===== config.mk =====
export PLATFORM = ihp-sg13g2
export DESIGN_NAME = rr_arb4_bus_ctrl
export DESIGN_NICKNAME = d
export VERILOG_FILES = /design/src/rtl/rr_arb4_bus_ctrl.sv
export SDC_FILE = /design/constraint.sdc
export NUM_CORES = 1
export LEC_CHECK = 0
export ABC_AREA = 1
export BUFFER_PORTS_ARGS = -buffer_cell sg13g2_buf_2
export CORE_MARGIN = 22
export CORE_UTILIZATION = 50
export CTS_BUF_LIST = sg13g2_buf_4
export CTS_CLUSTER_SIZE = 5
export DETAILED_ROUTE_END_ITERATION = 8
export PLACE_DENSITY = 0.89
export SLEW_MARGIN = 20
export SYNTH_ARGS = -nofsm -noshare
export SYNTH_HDL_FRONTEND = slang
export SYNTH_SLANG_ARGS = --single-unit

===== constraint.sdc =====
create_clock -name clk -period 1.76 [get_ports clk]
set_input_delay 0.352 -clock clk [delete_from_list [all_inputs] [get_ports clk]]
set_output_delay 0.352 -clock clk [all_outputs]
set_load 0.01 [all_outputs]

===== src/rtl/rr_arb4_bus_ctrl.sv =====
// Four-slot round-robin arbiter feeding one registered valid/ready result bus.
// Optional: define ARB_TIMEOUT_EN to drop a grant stalled TIMEOUT cycles and raise timeout_err.
module rr_arb4_bus_ctrl #(
    parameter int WIDTH   = 32,
    parameter int TIMEOUT = 16
) (
    input  logic             clk,
    input  logic             rst_n,
    input  logic [3:0]       req,
    input  logic [WIDTH-1:0] data0,
    input  logic [WIDTH-1:0] data1,
    input  logic [WIDTH-1:0] data2,
    input  logic [WIDTH-1:0] data3,
    input  logic             out_ready,
    output logic             out_valid,
    output logic [WIDTH-1:0] out_data,
    output logic [1:0]       out_src,
    output logic [3:0]       ack,
    output logic             busy,
    output logic             timeout_err
);

    typedef enum logic {
        IDLE = 1'b0,
        HOLD = 1'b1
    } state_t;

    if (TIMEOUT < 2 || TIMEOUT > 255) begin : g_bad_timeout
        $error("rr_arb4_bus_ctrl: TIMEOUT must lie in 2..255");
    end

    state_t           r_state;
    logic [1:0]       r_ptr;
    logic [1:0]       r_out_src;
    logic             r_out_valid;
    logic             r_busy;
    logic [WIDTH-1:0] r_out_data;

    logic             w_xfer;
    logic             w_load;
    logic             w_drop;
    logic             w_ptr_upd;
    logic             w_timeout;
    logic [3:0]       w_grant_oh;
    logic [3:0]       w_mask_req;
    logic [1:0]       w_next_ptr;
    logic [1:0]       w_start;
    logic             w_pick_found;
    logic [1:0]       w_pick_idx;
    logic [WIDTH-1:0] w_pick_data;

    // Returns {found, index}; the lowest offset from start wins.
    function automatic logic [2:0] f_pick(input logic [3:0] rq, input logic [1:0] start);
        logic [2:0] res;
        logic [1:0] idx;
        res = 3'b000;
        for (int k = 3; k >= 0; k--) begin
            idx = start + 2'(k);
            if (rq[idx]) res = {1'b1, idx};
        end
        return res;
    endfunction

    assign w_xfer     = r_out_valid & out_ready;
    assign w_grant_oh = 4'b0001 << r_out_src;
    assign w_next_ptr = r_out_src + 2'd1;

    // In HOLD the pick is the back-to-back successor: grantee masked, search after it.
    assign w_mask_req = (r_state == HOLD) ? (req & ~w_grant_oh) : req;
    assign w_start    = (r_state == HOLD) ? w_next_ptr : r_ptr;
    assign {w_pick_found, w_pick_idx} = f_pick(w_mask_req, w_start);

    always_comb begin
        w_pick_data = data0;
        case (w_pick_idx)
            2'd0:    w_pick_data = data0;
            2'd1:    w_pick_data = data1;
            2'd2:    w_pick_data = data2;
            default: w_pick_data = data3;
        endcase
    end

`ifdef ARB_TIMEOUT_EN
    localparam logic [7:0] LP_STALL_LAST = 8'(TIMEOUT - 1);

    logic [7:0] r_stall;
    logic       r_timeout_err;

    assign w_timeout   = (r_state == HOLD) && !out_ready && (r_stall == LP_STALL_LAST);
    assign timeout_err = r_timeout_err;
`else
    assign w_timeout   = 1'b0;
    assign timeout_err = 1'b0;
`endif

    assign w_load    = ((r_state == IDLE) | w_xfer) & w_pick_found;
    assign w_drop    = (w_xfer & ~w_pick_found) | w_timeout;
    assign w_ptr_upd = w_xfer | w_timeout;

    always_ff @(posedge clk or negedge rst_n) begin
        if (!rst_n) begin
            r_state     <= IDLE;
            r_ptr       <= 2'd0;
            r_out_valid <= 1'b0;
            r_out_data  <= '0;
            r_out_src   <= 2'd0;
            r_busy      <= 1'b0;
`ifdef ARB_TIMEOUT_EN
            r_stall       <= 8'd0;
            r_timeout_err <= 1'b0;
`endif
        end else begin
            if (w_load) begin
                r_state     <= HOLD;
                r_out_valid <= 1'b1;
                r_busy      <= 1'b1;
                r_out_src   <= w_pick_idx;
                r_out_data  <= w_pick_data;
            end else if (w_drop) begin
                r_state     <= IDLE;
                r_out_valid <= 1'b0;
                r_busy      <= 1'b0;
            end
            if (w_ptr_upd) r_ptr <= w_next_ptr;
`ifdef ARB_TIMEOUT_EN
            if (w_load || w_xfer)
                r_stall <= 8'd0;
            else if (r_state == HOLD && !out_ready && !w_timeout)
                r_stall <= r_stall + 8'd1;
            if (w_timeout) r_timeout_err <= 1'b1;
`endif
        end
    end

    // ack is combinational so the winner sees it in the transfer cycle itself.
    assign ack       = w_xfer ? w_grant_oh : 4'b0000;
    assign out_valid = r_out_valid;
    assign out_data  = r_out_data;
    assign out_src   = r_out_src;
    assign busy      = r_busy;

endmodule


# Word-level counts from Yosys, hierarchy flattened
# Cells that the tools add are included.
# totals
reg_bits	37
latch_bits	0
mem_bits_rw	0
rom_bits	0
out_inout_bits	41
word_cells	43
n_memories	0
# op_classes
n_addsub	4
mul	0
n_div	0
magnitude_cmp	4
eq_ne	2
n_shift	1
n_mux	18
bitwise_logic	8
reduce_logical	2
# ops
cell	count
$pmux 32 s3	1
$lt 2x3->1 const B	4
$mux 3	4
$bmux 1 s2	4
$mux 4	2
$mux 1	6
$add 2x1->2 const B	2
$add 2x2->2 const B	2
$and 4x4->4	1
$not 4->4	1
$shl 1x2->4 const A	1
$and 1x1->1	3
$eq 2x1->1 const B	1
$eq 2x2->1 const B	1
$logic_not 2->1	1
$mux 2	1
$not 1->1	2
$reduce_bool 2->1	1
$or 1x1->1	1

# Logic depth before layout (Yosys ltp)
# Gate-level depths: netlist of run 1.
# depth
ltp_word	14
depth_mapped	20
mapped_depth_nobuf	16

# Worst setup path after synthesis of run 1
# Ideal clock, no wire load.
# synth_path
path_kind	reg2reg
startpoint	register r_out_src[0] (netlist: out_src[0])
endpoint	register r_out_data[0] (netlist: out_data[0])
setup_time_ns	0.120
arrival_time_ns	1.420
t_required_ns	1.640
setup_slack_ns	0.220
path_stages_with_launch	19
n_path_buf	4
period_less_slack_ns	1.540
cell_sequence	dfrbpq_1 > buf_8 > inv_4 > nand2_1 > nand2_2 > inv_4 > nand3_1 > nand2_2 > nor2_2 > nor2_1 > nand2_1 > nand2_1 > buf_4 > buf_4 > buf_4 > nand4_1 > nand3_1 > nor2_1 > nor2b_1
# synth_between
elab_chain_len	12
word_cells_on_any_way	26
cone_classes	add/sub: 4; eq/ne: 2; shift: 1; mux: 15; bitwise: 3; reduce/logical: 1
# synth_rtl
item	line_no	text
from (decl)	34	logic [1:0] r_out_src;
from (signal assigned)	117	r_out_src <= w_pick_idx;
branches (longest 9 deep; another with $add 2x1->2)	--	
$mux 3 (*)	59	if (rq[idx]) res = {1'b1, idx};
$eq 2x2->1 (tied with other cells)	75	case (w_pick_idx)
$pmux 32 s3	75	
to (signal assigned)	118	r_out_data <= w_pick_data;
to (decl)	37	logic [WIDTH-1:0] r_out_data;
# Mark *: on every way between the ends. The select of a mux whose other input is x is not followed.
# A chain may end at the register's enable or synchronous reset.

==> summary.md, run 1 <==
| Metric | Value |
|---|---|
| Period utilization | `98.7%` |
| Worst slack on hold paths | `0.327 ns` |
| Clock tree sinks | `37` |
| DRC viols | `0` |
| Depth of the CTS H-tree | `3` |
| Data required, critical path | `1.87 ns` |
| Final critical delay including setup and external delays | `1.74 ns` |
| DR pass1 iterations | `5` |
| Placed wire-length estimate | `15,300 µm` |
| Placer congestion estimate | `0.589` |
| Number of antenna violations at the first check in global routing | `0` |
| Clk slew on worst S/H paths | `0.05 ns` |
| Insertion delay of the later-clocked pin in the worst-skew pair | `0.23 ns` |
| Post-synthesis cell type with the largest combined area | `sg13g2_dfrbpq_1` |
| Number of buffers added by the clock tree synthesis step | `9` |
| Number of max-slew violations in the final report | `0` |
| Yosys reg bits | `37` |
| Net count after synthesis | `603` |
| Pins over their fanout limit | `0` |
| Port bufs | `174` |
| Kind of critical path | `reg2reg` |
| Clock Skew | `0.00715 ns` |
| Post-Synthesis Cell Area | `5690 µm²` |
| Buffering stage count on the worst path with inverters included | `5` |
| Number of setup violations in the final report | `0` |
| Normalized max-slew margin | `90.3%` |
| Post-synthesis instance total | `468` |
| Sequential-to-total area share from yosys stat | `31.9%` |
| Max stage delay on crit path | `0.22 ns` |
| Max frequency | `576 MHz` |
| Fill cell instance count of the final layout | `550` |
| Register cell area after layout | `1820 µm²` |
| Critical Path Source Type | `flip-flop` |
| Dominant cell type by count on the critical path | `sg13g2_nand3_1` |
| R2r setup slk | `0.02 ns` |
| Max Root-Sink Buffers | `2` |
| Area growth from synthesis to layout | `45.0%` |
| Wire length on Metal3 | `7070 µm` |
| Area used by multi-input combinational logic | `3300 µm²` |
| Post-place setup slack | `-0.175 ns` |
| Tap Cells | `0` |
| Inserted Diodes | `0` |
| Fraction of layout cells with a size suffix above 1 | `39.9%` |
| Final net count | `839` |
| Clock tree from TritonCTS | `built` |
| Portion of synthesized cell area occupied by the leading cell type | `31.9%` |
| Fin. Hold Viols | `0` |
| RSZ-0062 raised after global routing | `yes` |
| Crit path capture type | `flip-flop` |
| Vias | `4,190` |
| Worst-margin pin slew | `0.244 ns` |
| Aggregate routed wire length | `19,000 µm` |
| Full die area | `22,700 µm²` |
| Remaining number of nets flagged by the antenna check after routing | `0` |
| First element of the critical path | `busy$_DFFE_PN0P_` |
| Crit Reg-Reg Startpoint | `busy$_DFFE_PN0P_` |
| Hold Startpoint | `r_ptr[0]$_DFFE_PN0P_` |
| Minimum setup slack in the final design | `0.0227 ns` |
| Largest cells by area after synthesis | `sg13g2_dfrbpq_1 32%, sg13g2_nand3_1 15%, sg13g2_nor2b_1 10%, sg13g2_nand4_1 9.4%, sg13g2_nor2_1 5.5%` |
| Top Family by Delay on Critical Path | `simple AND/OR/NAND/NOR gates` |
| Total gr overflow | `0` |
| Metal2 Wirelength | `10,600 µm` |
| Die boundary width | `151 µm` |
| GRT Util Overall | `10.7%` |
| Clock root cell | `sg13g2_buf_4` |
| Vias in the first global route | `3,849` |
| Die height | `151 µm` |
| Outcome | `finished clean` |
| I/O pin count | `176` |
| Wire length of the first global-routing pass | `26,700 µm` |
| Initial core utilization | `50.4%` |
| Average instance area after synthesis | `12.2 µm²` |
| Synth warn | `1` |
| Placeable core region | `11,300 µm²` |
| Arrival @ worst endpoint | `1.85 ns` |
| Number of different library cells in the post-synthesis netlist | `20` |
| Hold Crit Class | `reg2reg` |
| Routed wirelength normalized by instance count | `27.0 µm` |
| DRT iter0 DRCs | `312` |
| Critical path, cell by cell | `buf_8, nor2_1, inv_1, nand2_2, nand3_1, nand3_1, nand2_1, a21oi_2, buf_2, buf_4, buf_8, nand4_1, nand3_1, nor2_1, nor2b_1` |
| Number of max-capacitance violations reported | `0` |
| Largest driver fanout on the critical path | `7` |
| Vias per std cell | `5.94` |
| Cell at the slowest stage of the critical path | `sg13g2_dfrbpq_2` |
| Number of rows in the core area | `28` |
| Maximum number of pins on one net before global-route repair | `9` |
| Final standard cell utilization of the core | `73.1%` |
| Number of buffers inserted by hold repair at cts | `0` |
| Routed length on Metal4 | `1320 µm` |
-- Yosys cell counts (all sizes together) --
cell,number
nor2,44
xor2,1
inv,32
nand4,49
nand2b,33
nand3,93
nor2b,65
o21ai,22
nor3,1
nand2,42
dfrbpq,37
tielo,1
a21oi,5
buf,43
-- kinds of logic (layout without fill, tap and decap cells) --
| logic type | after synthesis | count (layout) | share of synthesized area (%) |
|---|---|---|---|
| AO/OA/AOI/OAI | 27 | 27 | 4.31 |
| XOR/XNOR | 1 | 1 | 0.255 |
| buffers and inverters | 75 | 312 | 11.7 |
| flip-flops | 37 | 37 | 31.9 |
| other | 1 | 1 | 0.128 |
| AND/OR/NAND/NOR | 327 | 327 | 51.7 |
-- final cells by class --
| class | count | area share [%] |
|---|---|---|
| clock buffers | 9 | 1.58 |
| clock inverters | 3 | 0.198 |
| inverters | 32 | 2.31 |
| multi-input cells | 355 | 40.1 |
| flip-flops and latches | 37 | 22.1 |
| tie cells | 1 | 0.0880 |
| repair buffers | 268 | 33.7 |
-- path summary, 6_finish.rpt --
check / endpoint / cells after the start
setup / recovery: out_data[6]$_DFFE_PN0P_ / 15
hold / removal: r_ptr[0]$_DFFE_PN0P_ / 2
setup reg to reg: out_data[6]$_DFFE_PN0P_ / 15
hold reg to reg: r_ptr[0]$_DFFE_PN0P_ / 2
max in group asynchronous: out_data[26]$_DFFE_PN0P_ / 2
min in group asynchronous: out_data[6]$_DFFE_PN0P_ / 2
-- metrics by stage --
stage	setup TNS [ns]	cells	instance area [µm²]
2_1_floorplan	0	468	5690
3_3_place_gp	-0.0200	671	7480
3_5_place_dp	-4.15	671	7480
4_1_cts	0	688	7680
5_1_grt	-1.30	705	8240
6_report	0	705	8240
-- state kept, by name (all words and copies together) (netlist names) --
signal    flops
out_src       2
r_ptr         2
out_data     32
busy          1
-- layer usage --
metal | up-vias | GRT usage (%) | part of all wire (%)
Metal2 | 1908 | 30.3 | 56
Metal3 | 219 | 14.1 | 37
Metal5 | - | 0 | 0.021
Metal1 | 2061 | - | -
Metal4 | 2 | 0.335 | 6.9
-- timing repair --
action	4_1_cts	5_1_grt
setup buffers	5	17
gates resized for setup	7	83
endpoints found under the setup margin	32	33
pin swaps	0	39
-- worst register-to-register path: stages, from the launching register on --
cell and delay (ns):
sg13g2_dfrbpq_2 0.22, sg13g2_buf_8 0.09, sg13g2_nor2_1 0.12, sg13g2_inv_1 0.08, sg13g2_nand2_2 0.07, sg13g2_nand3_1 0.12
sg13g2_nand3_1 0.08, sg13g2_nand2_1 0.10, sg13g2_a21oi_2 0.11, sg13g2_buf_2 0.11, sg13g2_buf_4 0.11, sg13g2_buf_8 0.09
sg13g2_nand4_1 0.14, sg13g2_nand3_1 0.08, sg13g2_nor2_1 0.04, sg13g2_nor2b_1 0.05
-- cells in the final DEF, fill, tap and decap left out, types with 20 or more instances in the layout --
cell type,Yosys,layout
sg13g2_buf_1,13,41
sg13g2_nand2_2,10,22
sg13g2_nand2_1,32,20
sg13g2_buf_4,8,21
sg13g2_nand4_1,49,49
sg13g2_dfrbpq_1,37,34
sg13g2_buf_8,5,22
sg13g2_nor2_1,43,38
sg13g2_nand2b_1,33,32
sg13g2_buf_2,17,192
sg13g2_nand3_1,93,93
sg13g2_inv_1,30,30
sg13g2_nor2b_1,65,60
sg13g2_o21ai_1,22,22
Power of run 1 is left out: the tool's default activity adds up to more than one toggle a clock period on the data nets, which glitch-free logic cannot reach.
==> run 2, diff against run 1 <==
CORE_ASPECT_RATIO = 1.2   (was unset)
==> run 2 against run 1 <==
Compared with the run above: the flow now finishes with violations (setup timing); non-clock buffer count up 5; critical endpoint is now out_data[23]$_DFFE_PN0P_; critical path type unchanged; via count fell by 1.3%; die area up 0.17%; register-to-register slack worse by 0.06 ns; count of clock-buffer cells in the layout unchanged.
==> summary.md, run 2 (synthesized netlist as in run 1, its figures left out) <==
| Metric | Value |
|---|---|
| Fin. Hold Viols | `0 (unchanged)` |
| Initial core utilization | `51.7% (+1.3 points)` |
| Maximum number of pins on one net before global-route repair | `9 (unchanged)` |
| Critical path, cell by cell | `inv_4, nand2_1, nand2_2, buf_1, nand3_1, nand2_2, inv_2, nand2_2, nor3_1, a21oi_1, inv_1, buf_8, buf_1, nor2_1, nor2b_1, nor2b_1` |
| Number of setup violations in the final report | `11 (+11)` |
| Clock root cell | `sg13g2_buf_4` |
| Dominant cell type by count on the critical path | `sg13g2_nand2_2` |
| I/O pin count | `176 (unchanged)` |
| Post-place setup slack | `-0.121 ns (+0.0538 ns)` |
| Most frequent cells in the layout | `200 x sg13g2_buf_2, 93 x sg13g2_nand3_1, 63 x sg13g2_nor2b_1, 49 x sg13g2_nand4_1, 46 x sg13g2_buf_1` |
| Wire length of the first global-routing pass | `27,200 µm (+1.8%)` |
| Worst-margin pin slew | `0.258 ns (+0.0142 ns)` |
| Clock Skew | `0.00922 ns (+0.00207 ns)` |
| Placed wire-length estimate | `15,100 µm (-1.0%)` |
| Depth of the CTS H-tree | `3 (unchanged)` |
| Max stage delay on crit path | `0.23 ns (about the same)` |
| Max frequency | `557 MHz (-3.3%)` |
| Total gr overflow | `0 (unchanged)` |
| Routed wirelength normalized by instance count | `26.2 µm (-2.8%)` |
| Vias per std cell | `5.83 (-2.0%)` |
| Full die area | `22,700 µm² (+0.17%)` |
| Setup tns final | `-0.172 ns (-0.172 ns)` |
| Arrival @ worst endpoint | `1.90 ns (+0.05 ns)` |
| Area growth from synthesis to layout | `42.7%` |
| Pins over their fanout limit | `0 (unchanged)` |
| DR pass1 iterations | `5 (unchanged)` |
| Cell count of the worst reg-to-reg path | `16 (+1)` |
| Vias | `4,137 (-1.3%)` |
| Die height | `161 µm (+6.8%)` |
| Hold path depth | `2 (unchanged)` |
| Port bufs | `174 (unchanged)` |
| Number of buffers added by the clock tree synthesis step | `9 (unchanged)` |
| Final critical delay including setup and external delays | `1.80 ns (+0.0592 ns)` |
| Most common library cell in the layout ignoring fill and taps | `sg13g2_buf_2` |
| Final net count | `844 (+0.60%)` |
| Data required, critical path | `1.86 ns (about the same)` |
| End point of the most critical hold path | `r_ptr[1]$_DFFE_PN0P_` |
| Minimum setup slack in the final design | `-0.0364 ns (-0.0592 ns)` |
| Remaining number of nets flagged by the antenna check after routing | `0 (unchanged)` |
| Crit Reg-Reg Startpoint | `out_src[0]$_DFFE_PN0P_` |
| RSZ-0062 raised after global routing | `yes` |
| Worst slack on hold paths | `0.316 ns (-0.0105 ns)` |
| Inserted Diodes | `0 (unchanged)` |
| Die boundary width | `141 µm (-6.2%)` |
| Insertion delay of the later-clocked pin in the worst-skew pair | `0.23 ns (about the same)` |
| Number of rows in the core area | `30 (+7.1%)` |
| Final standard cell utilization of the core | `73.8% (+0.73 points)` |
| Outcome | `finished with violations` |
| Max reg flops | `32 (unchanged)` |
| Kind of critical path | `reg2reg` |
| Tap Cells | `0 (unchanged)` |
| Normalized max-slew margin | `89.7% (-0.57 points)` |
| Fraction of layout cells with a size suffix above 1 | `38.7% (-1.1 points)` |
| Critical Path Source Type | `flip-flop` |
| Number of max-capacitance violations reported | `0 (unchanged)` |
| R2r setup slk | `-0.04 ns (-0.06 ns)` |
| Number of max-slew violations in the final report | `0 (unchanged)` |
| Aggregate routed wire length | `18,600 µm (-2.1%)` |
| Endpoint of the lowest-slack register-to-register path | `out_data[23]$_DFFE_PN0P_` |
| Crit path capture type | `flip-flop` |
| Largest driver fanout on the critical path | `8 (+1)` |
| GRT Util Overall | `10.8% (+0.16 points)` |
| Cell at the slowest stage of the critical path | `sg13g2_dfrbpq_2` |
| Hold Crit Class | `reg2reg` |
| Period utilization | `102% (+3.4 points)` |
| Buffering stage count on the worst path with inverters included | `6 (+1)` |
| DRC viols | `0 (unchanged)` |
| Clk slew on worst S/H paths | `0.04 ns (about the same)` |
| Top Family by Delay on Critical Path | `simple AND/OR/NAND/NOR gates` |
| Placer congestion estimate | `0.589 (+0.12%)` |
| Violations in the final reports | `setup timing` |
| Vias in the first global route | `4,065 (+5.6%)` |
| Number of antenna violations at the first check in global routing | `0 (unchanged)` |
| Clock tree sinks | `37 (unchanged)` |
| Hold Startpoint | `r_ptr[1]$_DFFE_PN0P_` |
| Placeable core region | `11,000 µm² (-2.5%)` |
| Max Root-Sink Buffers | `2 (unchanged)` |
| Number of buffers inserted by hold repair at cts | `0 (unchanged)` |
| DRT iter0 DRCs | `324 (+3.8%)` |
| Clock tree from TritonCTS | `built` |
## run 2: cell types whose count changed in the layout (fill, tap and decap cells not counted), moves of 3 or more
cell and change:
sg13g2_buf_2 +8, sg13g2_buf_1 +5, sg13g2_nor2b_1 +3, sg13g2_buf_8 -7, sg13g2_nor2b_2 -3
## run 2: worst reg2reg max path, delay by kind of cell, from the launching register on
family / cells / stage delay, ns
AO/OA/AOI/OAI: 1 / 0.11
AND/OR/NAND/NOR: 9 / 0.78
flip-flops: 1 / 0.23
buffers and inverters: 6 / 0.54
## run 2: through the flow
stage | instances | instance area (µm²)
floorplan | 468 | 5690
global placement | 675 | 7490
detailed placement | 675 | 7490
CTS | 697 | 7760
global route | 710 | 8120
finish | 710 | 8120
## run 2: cell type report
class / count / area, µm²
multi-input combinational: 355 / 3280
fill: 530 / 2880
timing repair buffer: 273 / 2680
sequential: 37 / 1820
inverter: 32 / 191
clock buffer: 9 / 131
clock inverter: 3 / 16.3
tie: 1 / 7.26
## run 2: worst max path at each step
stage,from,to,slack [ns],depth (start not counted)
CTS,out_src[0]$_DFFE_PN0P_,out_data[23]$_DFFE_PN0P_,0.009,16
global placement,req[0],out_data[14]$_DFFE_PN0P_,-0.005,16
global route,busy$_DFFE_PN0P_,out_data[10]$_DFFE_PN0P_,-0.16,15
floorplan,out_src[0]$_DFFE_PN0P_,out_data[0]$_DFFE_PN0P_,0.22,18
finish,out_src[0]$_DFFE_PN0P_,out_data[23]$_DFFE_PN0P_,-0.04,16
detailed placement,out_src[0]$_DFFE_PN0P_,out_data[14]$_DFFE_PN0P_,-0.12,17
## run 2: routing by layer
layer   global-route usage, %  part of all wire, %  wire length (µm)
Metal2                   29.9                   54             10100
Metal3                   14.3                   37              6900
Metal4                   1.02                  8.7              1620
Metal5                      0                    0                 0
## run 2: repair_timing
item / CTS / global route
setup buffers: 10 / 13
pin swaps: 6 / 15
hold endpoints to repair: 0 / 0
endpoints found under the setup margin: 32 / 32
resized for setup: 13 / 58
Power of run 2 is left out for the same reason.
